[src/rtl/seg_scan_driver_pkg.sv]
// Shared definitions for the six-digit multiplexed seven-segment driver.
// Holds the active-low a..g segment patterns (bit 0 = a, bit 6 = g),
// the digit-slot count and a helper that builds the active-low digit enable.
package seg_scan_driver_pkg;

    localparam int NUM_DIGITS = 6;

    // Active-low a..g patterns; dp is handled separately by the top level.
    localparam logic [6:0] SEG_0    = 7'h40;
    localparam logic [6:0] SEG_1    = 7'h79;
    localparam logic [6:0] SEG_2    = 7'h24;
    localparam logic [6:0] SEG_3    = 7'h30;
    localparam logic [6:0] SEG_4    = 7'h19;
    localparam logic [6:0] SEG_5    = 7'h12;
    localparam logic [6:0] SEG_6    = 7'h02;
    localparam logic [6:0] SEG_7    = 7'h78;
    localparam logic [6:0] SEG_8    = 7'h00;
    localparam logic [6:0] SEG_9    = 7'h10;
    localparam logic [6:0] SEG_DASH = 7'h3F;
    localparam logic [6:0] SEG_OFF  = 7'h7F;

    // Active-low one-hot enable for digit slot idx (0..5).
    function automatic logic [5:0] digit_enable(input logic [2:0] idx);
        logic [5:0] onehot;
        onehot = 6'b000001 << idx;
        return ~onehot;
    endfunction

endpackage

[src/rtl/seg_scan_driver_bcd_to_seg.sv]
// bcd_to_seg: combinational BCD to seven-segment decoder.
//   bcd [3:0] in  : digit value; 10..15 are not valid BCD
//   seg [6:0] out : active-low a..g; non-BCD values show a dash (g only)
module bcd_to_seg
    import seg_scan_driver_pkg::*;
(
    input  logic [3:0] bcd,
    output logic [6:0] seg
);

    // Digit decode; anything outside 0..9 falls through to the dash.
    always_comb begin
        seg = SEG_DASH;
        case (bcd)
            4'd0:    seg = SEG_0;
            4'd1:    seg = SEG_1;
            4'd2:    seg = SEG_2;
            4'd3:    seg = SEG_3;
            4'd4:    seg = SEG_4;
            4'd5:    seg = SEG_5;
            4'd6:    seg = SEG_6;
            4'd7:    seg = SEG_7;
            4'd8:    seg = SEG_8;
            4'd9:    seg = SEG_9;
            default: seg = SEG_DASH;
        endcase
    end

endmodule

[src/rtl/seg_scan_driver.sv]
// seg_scan_driver: time-multiplexed driver for a six-digit HH:MM:SS display.
//   clk, reset          : clock and asynchronous active-high reset
//   hour_tens..sec_ones : BCD digits, sampled once per frame at the 5->0 wrap
//   hlz                 : suppress a leading zero on hour_tens
//   blank               : turn all digit enables off (scanning continues)
//   dig_sel [5:0]       : active-low digit enables, bit i = slot i
//   seg [7:0]           : active-low segments a..g on bits 0..6, dp on bit 7
// Each slot lasts SCAN_DIV cycles: one dead cycle with all digits off while
// seg settles on the new pattern, then the slot's digit enabled.
module seg_scan_driver
    import seg_scan_driver_pkg::*;
#(
    parameter int SCAN_DIV     = 50000,
    parameter int BLINK_FRAMES = 417
) (
    input  logic       clk,
    input  logic       reset,
    input  logic [3:0] hour_tens,
    input  logic [3:0] hour_ones,
    input  logic [3:0] min_tens,
    input  logic [3:0] min_ones,
    input  logic [3:0] sec_tens,
    input  logic [3:0] sec_ones,
    input  logic       hlz,
    input  logic       blank,
    output logic [5:0] dig_sel,
    output logic [7:0] seg
);

    localparam int PW = $clog2(SCAN_DIV);
    localparam int FW = (BLINK_FRAMES > 1) ? $clog2(BLINK_FRAMES) : 1;

    logic [PW-1:0]     presc_r;
    logic [2:0]        idx_r;
    logic [FW-1:0]     frame_r;
    logic              blink_r;
    logic              started_r;
    logic [5:0][3:0]   snap_r;

    logic              tick_s;
    logic              wrap_s;
    logic [2:0]        idx_next_s;
    logic [FW-1:0]     frame_next_s;
    logic              blink_next_s;
    logic [5:0][3:0]   in_digits_s;
    logic [5:0][3:0]   snap_next_s;
    logic [3:0]        sel_digit_s;
    logic [6:0]        dec_s;
    logic              lz_s;
    logic              dp_on_s;
    logic [7:0]        seg_next_s;
    logic [5:0]        dig_next_s;

    assign tick_s = (presc_r == PW'(SCAN_DIV - 1));
    assign wrap_s = tick_s && (idx_r == 3'd5);

    assign in_digits_s = {sec_ones, sec_tens, min_ones, min_tens, hour_ones, hour_tens};

    // Slot index, frame counter, blink phase and snapshot next-state.
    always_comb begin
        idx_next_s   = idx_r;
        frame_next_s = frame_r;
        blink_next_s = blink_r;
        snap_next_s  = snap_r;
        if (tick_s) begin
            if (idx_r == 3'd5) begin
                idx_next_s = 3'd0;
            end else begin
                idx_next_s = idx_r + 3'd1;
            end
        end else begin
            idx_next_s = idx_r;
        end
        if (wrap_s) begin
            // Fresh snapshot is decoded in the same edge it is captured,
            // so slot 0 of the new frame already shows the new digits.
            snap_next_s = in_digits_s;
            if (frame_r == FW'(BLINK_FRAMES - 1)) begin
                frame_next_s = '0;
                blink_next_s = ~blink_r;
            end else begin
                frame_next_s = frame_r + FW'(1);
            end
        end else begin
            snap_next_s = snap_r;
        end
    end

    // Pick the snapshot digit for the slot that becomes active at this tick.
    always_comb begin
        sel_digit_s = snap_next_s[0];
        case (idx_next_s)
            3'd0:    sel_digit_s = snap_next_s[0];
            3'd1:    sel_digit_s = snap_next_s[1];
            3'd2:    sel_digit_s = snap_next_s[2];
            3'd3:    sel_digit_s = snap_next_s[3];
            3'd4:    sel_digit_s = snap_next_s[4];
            3'd5:    sel_digit_s = snap_next_s[5];
            default: sel_digit_s = snap_next_s[0];
        endcase
    end

    bcd_to_seg u_dec (
        .bcd (sel_digit_s),
        .seg (dec_s)
    );

    // Output next-state: seg changes only on ticks; dig_sel is off during the
    // dead cycle, while blanked, and before the first slot after reset.
    always_comb begin
        lz_s    = hlz && (idx_next_s == 3'd0) && (sel_digit_s == 4'd0);
        dp_on_s = blink_next_s && ((idx_next_s == 3'd1) || (idx_next_s == 3'd3));
        if (tick_s) begin
            seg_next_s = {~dp_on_s, (lz_s ? SEG_OFF : dec_s)};
        end else begin
            seg_next_s = seg;
        end
        if (blank || tick_s || !started_r) begin
            dig_next_s = 6'b111111;
        end else begin
            dig_next_s = digit_enable(idx_r);
        end
    end

    // Scan state registers.
    always_ff @(posedge clk or posedge reset) begin
        if (reset) begin
            presc_r   <= '0;
            idx_r     <= 3'd0;
            frame_r   <= '0;
            blink_r   <= 1'b0;
            started_r <= 1'b0;
            snap_r    <= '0;
        end else begin
            presc_r   <= tick_s ? '0 : presc_r + PW'(1);
            idx_r     <= idx_next_s;
            frame_r   <= frame_next_s;
            blink_r   <= blink_next_s;
            started_r <= started_r | tick_s;
            snap_r    <= snap_next_s;
        end
    end

    // Registered display outputs.
    always_ff @(posedge clk or posedge reset) begin
        if (reset) begin
            dig_sel <= 6'b111111;
            seg     <= 8'hFF;
        end else begin
            dig_sel <= dig_next_s;
            seg     <= seg_next_s;
        end
    end

endmodule

[config.mk]
export PLATFORM = ihp-sg13g2
export DESIGN_NAME = seg_scan_driver
export DESIGN_NICKNAME = d
export VERILOG_FILES = /design/src/rtl/seg_scan_driver_pkg.sv /design/src/rtl/seg_scan_driver_bcd_to_seg.sv /design/src/rtl/seg_scan_driver.sv
export SDC_FILE = /design/constraint.sdc
export NUM_CORES = 1
export LEC_CHECK = 0
export BUFFER_PORTS_ARGS = -buffer_cell sg13g2_buf_2
export CORE_ASPECT_RATIO = 0.5
export CORE_MARGIN = 22
export CORE_UTILIZATION = 53
export DETAILED_ROUTE_END_ITERATION = 7
export PLACE_DENSITY = 0.74
export SLEW_MARGIN = 20
export SYNTH_ARGS = -nofsm -noshare
export SYNTH_HDL_FRONTEND = slang
export SYNTH_SLANG_ARGS = --single-unit
[constraint.sdc]
create_clock -name clk -period 1.7 [get_ports clk]
set_input_delay 0.085 -clock clk [delete_from_list [all_inputs] [get_ports clk]]
set_output_delay 0.085 -clock clk [all_outputs]
set_load 0.02 [all_outputs]
# == Yosys cells after proc, flatten, opt, wreduce, memory -nomap -nowiden ==
# Memory sizes are Yosys's and may differ from the RTL's.
# Cells that the tools add are included.
# totals
register_bits,68
romBits,112
out_inout_bits,14
wordCells,50
mem_count,1
# memory_table
name,depth,width,read_ports,rd_clocked_by_memory_dff,wr,line_no,source
(name not given),16,7,1,0,0,seg_scan_driver_bcd_to_seg.sv:14,case (bcd)
# op_classes
n_addsub,3
n_eq_ne,8
n_shift,1
n_mux,10
bitwise_logic,4
reduce_logical,10
# ops
op,n
24-bit two-way mux,1
4-bit one-hot mux with 5 select lines,1
"16-bit by 1-bit adder with 16-bit output, second input constant",1
"16-bit equality test, second input constant",1
16-bit two-way mux,1
"9-bit by 1-bit adder with 9-bit output, second input constant",1
"3-bit equality test, second input constant",3
"9-bit equality test, second input constant",1
9-bit two-way mux,1
7-bit two-way mux,1
"3-bit by 2-bit equality test with 1-bit output, second input constant",2
3-bit two-way mux,2
6-bit two-way mux,1
6-bit inverter,1
"1-bit by 3-bit left shift with 6-bit output, first input constant",1
1-bit logical AND,4
4-bit logical NOT,1
"3-bit by 1-bit adder with 3-bit output, second input constant",1
"3-bit by 1-bit equality test with 1-bit output, second input constant",1
3-bit logical NOT,1
1-bit logical OR,3
1-bit two-way mux,2
1-bit inverter,2
1-bit logical NOT,1
1-bit OR,1

# == Logic depth before layout (Yosys ltp) ==
# logic_depth
word_depth,8
mapped_depth,12
mapped_depth_nobuf,9

# == Modules after synthesis ==
# A second synthesis with hierarchy kept.
# hier_totals
hier_cells,351
area_unflattened_um2,6265.0
# by_module_without_submodules
module,n_inst,cells_per_inst,area_per_inst_um2,seq_area_each_um2
seg_scan_driver,1,329,6043.7,3331.2
bcd_to_seg,1,22,221.3,0.0

# == Worst setup path before layout ==
# OpenSTA, ideal clock, no wires.
# synth_path
kind,register to register
start,register presc_r[9]
end,register frame_r[8]
setup_time_ps,122
t_arrival_ps,1640
required_time_ps,1578
slack_ps,-62
path_stages_with_launch,12
path_buffers,2
period_less_slack_ps,1762
cell_sequence,dfrbpq_1 -> and2_1 -> and4_1 -> buf_4 -> and3_2 -> buf_8 -> and3_1 -> and4_1 -> and2_1 -> nand4_1 -> nor2_1 -> mux2_1
# synth_between
elab_chain_len,2
# synth_lines
element,line_no,source
start: declaration,seg_scan_driver.sv:33,logic [PW-1:0] presc_r;
start signal: assignment,seg_scan_driver.sv:135,presc_r <= tick_s ? '0 : presc_r + PW'(1);
16-bit equality test,seg_scan_driver.sv:54,assign tick_s = (presc_r == PW'(SCAN_DIV - 1));
1-bit logical AND,seg_scan_driver.sv:55,assign wrap_s = tick_s && (idx_r == 3'd5);
end signal: assignment,seg_scan_driver.sv:137,frame_r <= frame_next_s;
end: declaration,seg_scan_driver.sv:35,logic [FW-1:0] frame_r;
# No other way between the ends.
# A chain may end at the register's enable or synchronous reset.

# == Final worst setup path ==
# layout_path
start,register presc_r[3]
end,register seg[5]
# layout_between
elab_chain_len,7
word_cells_on_any_way,16
cone_classes,6 x eq/ne; 4 x mux; 5 x reduce/logical; 1 x memory
# layout_lines
element,line_no,source
16-bit equality test (*),seg_scan_driver.sv:54,
branches (longest 6 deep; another with memory read 16 x 7 bit),-,
end signal: assignment,seg_scan_driver.sv:151,seg <= seg_next_s;
end: declaration,seg_scan_driver.sv:27,output logic [7:0] seg
# Mark *: on every way between the ends.

==> results by group <==
Clock network
  – CTS max path bufs: 2
  – Clock transition at the registers of the reported paths: 0.03 ns
  – CTS Root Cell: buf_8
  – CTS Buf Count: 17
  – Clock sink count: 68
  – Later-pin clock latency in the skew report: 0.29 ns
  – CTS tree: built
  – Htree depth: 4

Worst setup path
  – Crit Path Max Fanout: 5
  – Slowest cell delay on critical path: 0.22 ns
  – Crit path max-delay cell type: and4_2
  – CP endpoint kind: register
  – CP startpoint kind: register
  – CP Cell Sequence: and4_2 -> and4_2 -> buf_2 -> a21o_1 -> nand3_1 -> a221oi_1 -> buf_2 -> buf_2 -> buf_1 -> o21ai_1 -> a221oi_1 -> o21ai_1
  – Crit path DAT: 2.03 ns
  – Worst path most repeated cell: buf_2
  – Setup CP Type: reg2reg
  – Worst Path Required: 1.87 ns
  – Crit path buffers/inverters: 4
  – Delay-heaviest family, CP: simple AND/OR/NAND/NOR gates

Routing
  – Via density: about 6.6
  – WL per Instance: 28.28 um
  – Vias: 3497
  – Antenna Nets Post-Route: 0
  – Metal4 WL post-DR: 1.215 mm
  – Wl on Metal2: 7.556 mm
  – Residual DRC count: 0
  – Drt pass-1 iters: 5
  – WL Metal3: 6.215 mm
  – Uppermost layer routed: Metal5
  – 1st-iter DRT viols: 326
  – Drt total wl: between 15 and 20 mm

Power
  – VDD IR-drop max: 15.54 mV
  – Leak: 284.1 nW
  – PD cells: ~500 nW/um2

Die
  – Chip Width: a little over 200 um
  – Tapcell Cnt: 0
  – Die area: between 20000 and 25000 um2
  – Core Footprint: between 10000 and 15000 um2
  – Die H: 123.1 um
  – Initial Util: 55.61%
  – Row count: 20
  – Num ports: 42

Layout
  – NumNets Final: 549
  – Non-Filler Instances: 531
  – Commonest non-fill, non-tap cell in the layout: buf_1
  – Ant. Diodes: 0
  – Multi-input logic area: 2925 um2
  – Register Area: 3331 um2
  – Ratio of cells with drive above 1 in the final layout: a little under a fifth
  – Final-layout fill cell count: 465
  – Layout overhead on the synthesized area: 30.83%
  – Most frequent cells in the layout: 70 x buf_1, 68 x dfrbpq_1, 61 x buf_2

Run status
  – Status: finished with violations
  – Violated checks: fanout limit, setup timing

Synth
  – Syn_nets: 395
  – Sequential area share after synthesis: 50.18%
  – Post-synthesis cell area: between 6000 and 7000 um2
  – Synth warn: 1
  – Distinct cells, synth: 32
  – #FFs+latches synth: 68
  – Synthesized area per cell: 18.09 um2
  – Mapped Cells: 367

Place
  – Hpwl dp: about 10 mm
  – Gpl congestion: between 0.5 and 0.6
  – PortBufs: 41
  – DP Worst Slack: -0.1399 ns
  – Dpl cells: 451

Timing
  – Setup ws final: -0.1554 ns
  – Final hold slack: 0.01983 ns
  – Fin Setup TNS: -0.6947 ns
  – Final setup fails: 6
  – Fmax: 539.0 MHz
  – Worst slew margin: 90.10%
  – Final Critical Period: 1.855 ns
  – Setup Skew: 0.005781 ns
  – Slew @ Worst Pin: 0.2481 ns
  – Hold Vio Cnt, Final: 0
  – Max-fanout violation count: 1
  – RSZ-0062 raised after global routing: yes
  – Pins Over Slew Limit: 0
  – Final Cycle Share: 109.1%

Job
  – Maxcap violations: 0

Hold path
  – Hold Path Class: in2reg

Global routing
  – Largest net degree at the start of global routing: 17
  – First-pass GRT wire length: 22.86 mm
  – Initial antenna violation count: 0
  – Tot GR Track Use: roughly 8.0%
  – Vias in the first global route: 3324
  – GRT overflow: 0
[power breakdown]
part           internal, mW  switching (mW)
combinational        0.0849          0.0660
sequential             2.14          0.0157
clock                  1.43           0.595
total                  3.66           0.676
[path summary, 6_finish.rpt]
path | startpoint | endpoint | slack [ns] | cells after the start
setup / recovery | presc_r[3] | seg[5] | -0.16 | 12
max in group asynchronous | reset | presc_r[11] | 1.07 | 4
setup reg to reg | presc_r[3] | seg[5] | -0.16 | 12
min in group asynchronous | reset | frame_r[4] | 0.16 | 2
hold / removal | min_tens[3] | snap_r[11] | 0.02 | 2
hold reg to reg | seg[5] | seg[5] | 0.29 | 2
[cell usage after synthesis]
master    number  area [um2]
and3_2         1       12.70
a22oi_1        4       43.39
nand4_1       14       152.4
or2_1          1       9.072
a21o_1         9       114.3
nor3_1         2       18.14
dfrbpq_1      68        3331
buf_4          5       72.58
a221oi_1       6       87.09
nor2_1        25       181.4
nand3b_1       1       12.70
buf_1          9       65.32
nor2b_2        1       12.70
mux2_1        37       671.3
nor4_1        11       119.8
nand2_1       25       181.4
buf_8          7       165.1
nand2b_1       7       63.50
and3_1         3       38.10
nand2_2        1       10.89
nor2_2         1       10.89
nor2b_1        9       81.65
or4_1          1       14.52
and2_1        14       127.0
xor2_1         8       116.1
o21ai_1       18       163.3
nand3_1       17       154.2
xnor2_1       16       232.2
and4_2         2       32.66
inv_1         26       141.5
and4_1         7       101.6
a21oi_1       11       99.79
[logic make-up (layout without fill, tap and decap cells)]
| family | after synthesis | after routing | share of synthesized area [%] |
|---|---|---|---|
| flip-flops | 68 | 68 | 50.18 |
| buffers and inverters | 47 | 211 | 6.696 |
| AO/OA/AOI/OAI | 48 | 48 | 7.650 |
| XOR/XNOR | 24 | 24 | 5.247 |
| multiplexers | 37 | 37 | 10.11 |
| AND/OR/NAND/NOR | 143 | 143 | 20.12 |
[sequential cells by signal, indices dropped and copies added, names as in the netlist]
signal and flops:
dig_sel 6, seg 8, presc_r 16, blink_r 1, started_r 1, idx_r 3, frame_r 9, snap_r 24
[layout make-up]
type	instances	area share, %
repair buffers	156	16.96
clock inverters	12	0.7520
inverters	26	1.629
clock buffers	17	8.628
multi-input cells	252	33.67
flip-flops and latches	68	38.35
[metal layers]
layer,vias to the layer above,global-route usage [%]
Metal3,226,12.25
Metal1,1645,-
Metal2,1621,20.45
Metal5,-,0
Metal4,5,0.1063
[worst register-to-register path: cells and delay by family (launching register included)]
kind | cells | stage delay (ns)
buf+inv | 4 | 0.41
simple gates | 3 | 0.56
flops | 1 | 0.19
compound gates | 5 | 0.56
[what timing repair did]
item,CTS,global route
hold buffers,22,0
setup endpoints to repair,9,18
gates resized for setup,8,15
endpoints found under the hold margin,22,0
pin swaps,11,15
setup buffers,16,15
[per-stage QoR]
stage | power (mW) | utilization, % | cell area, um2
after floorplan | 2.233 | - | 6648
after global placement | 2.278 | 60.32 | 7201
after detailed placement | 2.282 | 60.32 | 7201
after CTS | 4.338 | 71.41 | 8526
after global routing | 4.428 | 72.75 | 8686
final | 4.332 | 72.75 | 8686
Note: power is estimated with default switching activity, not from simulation.
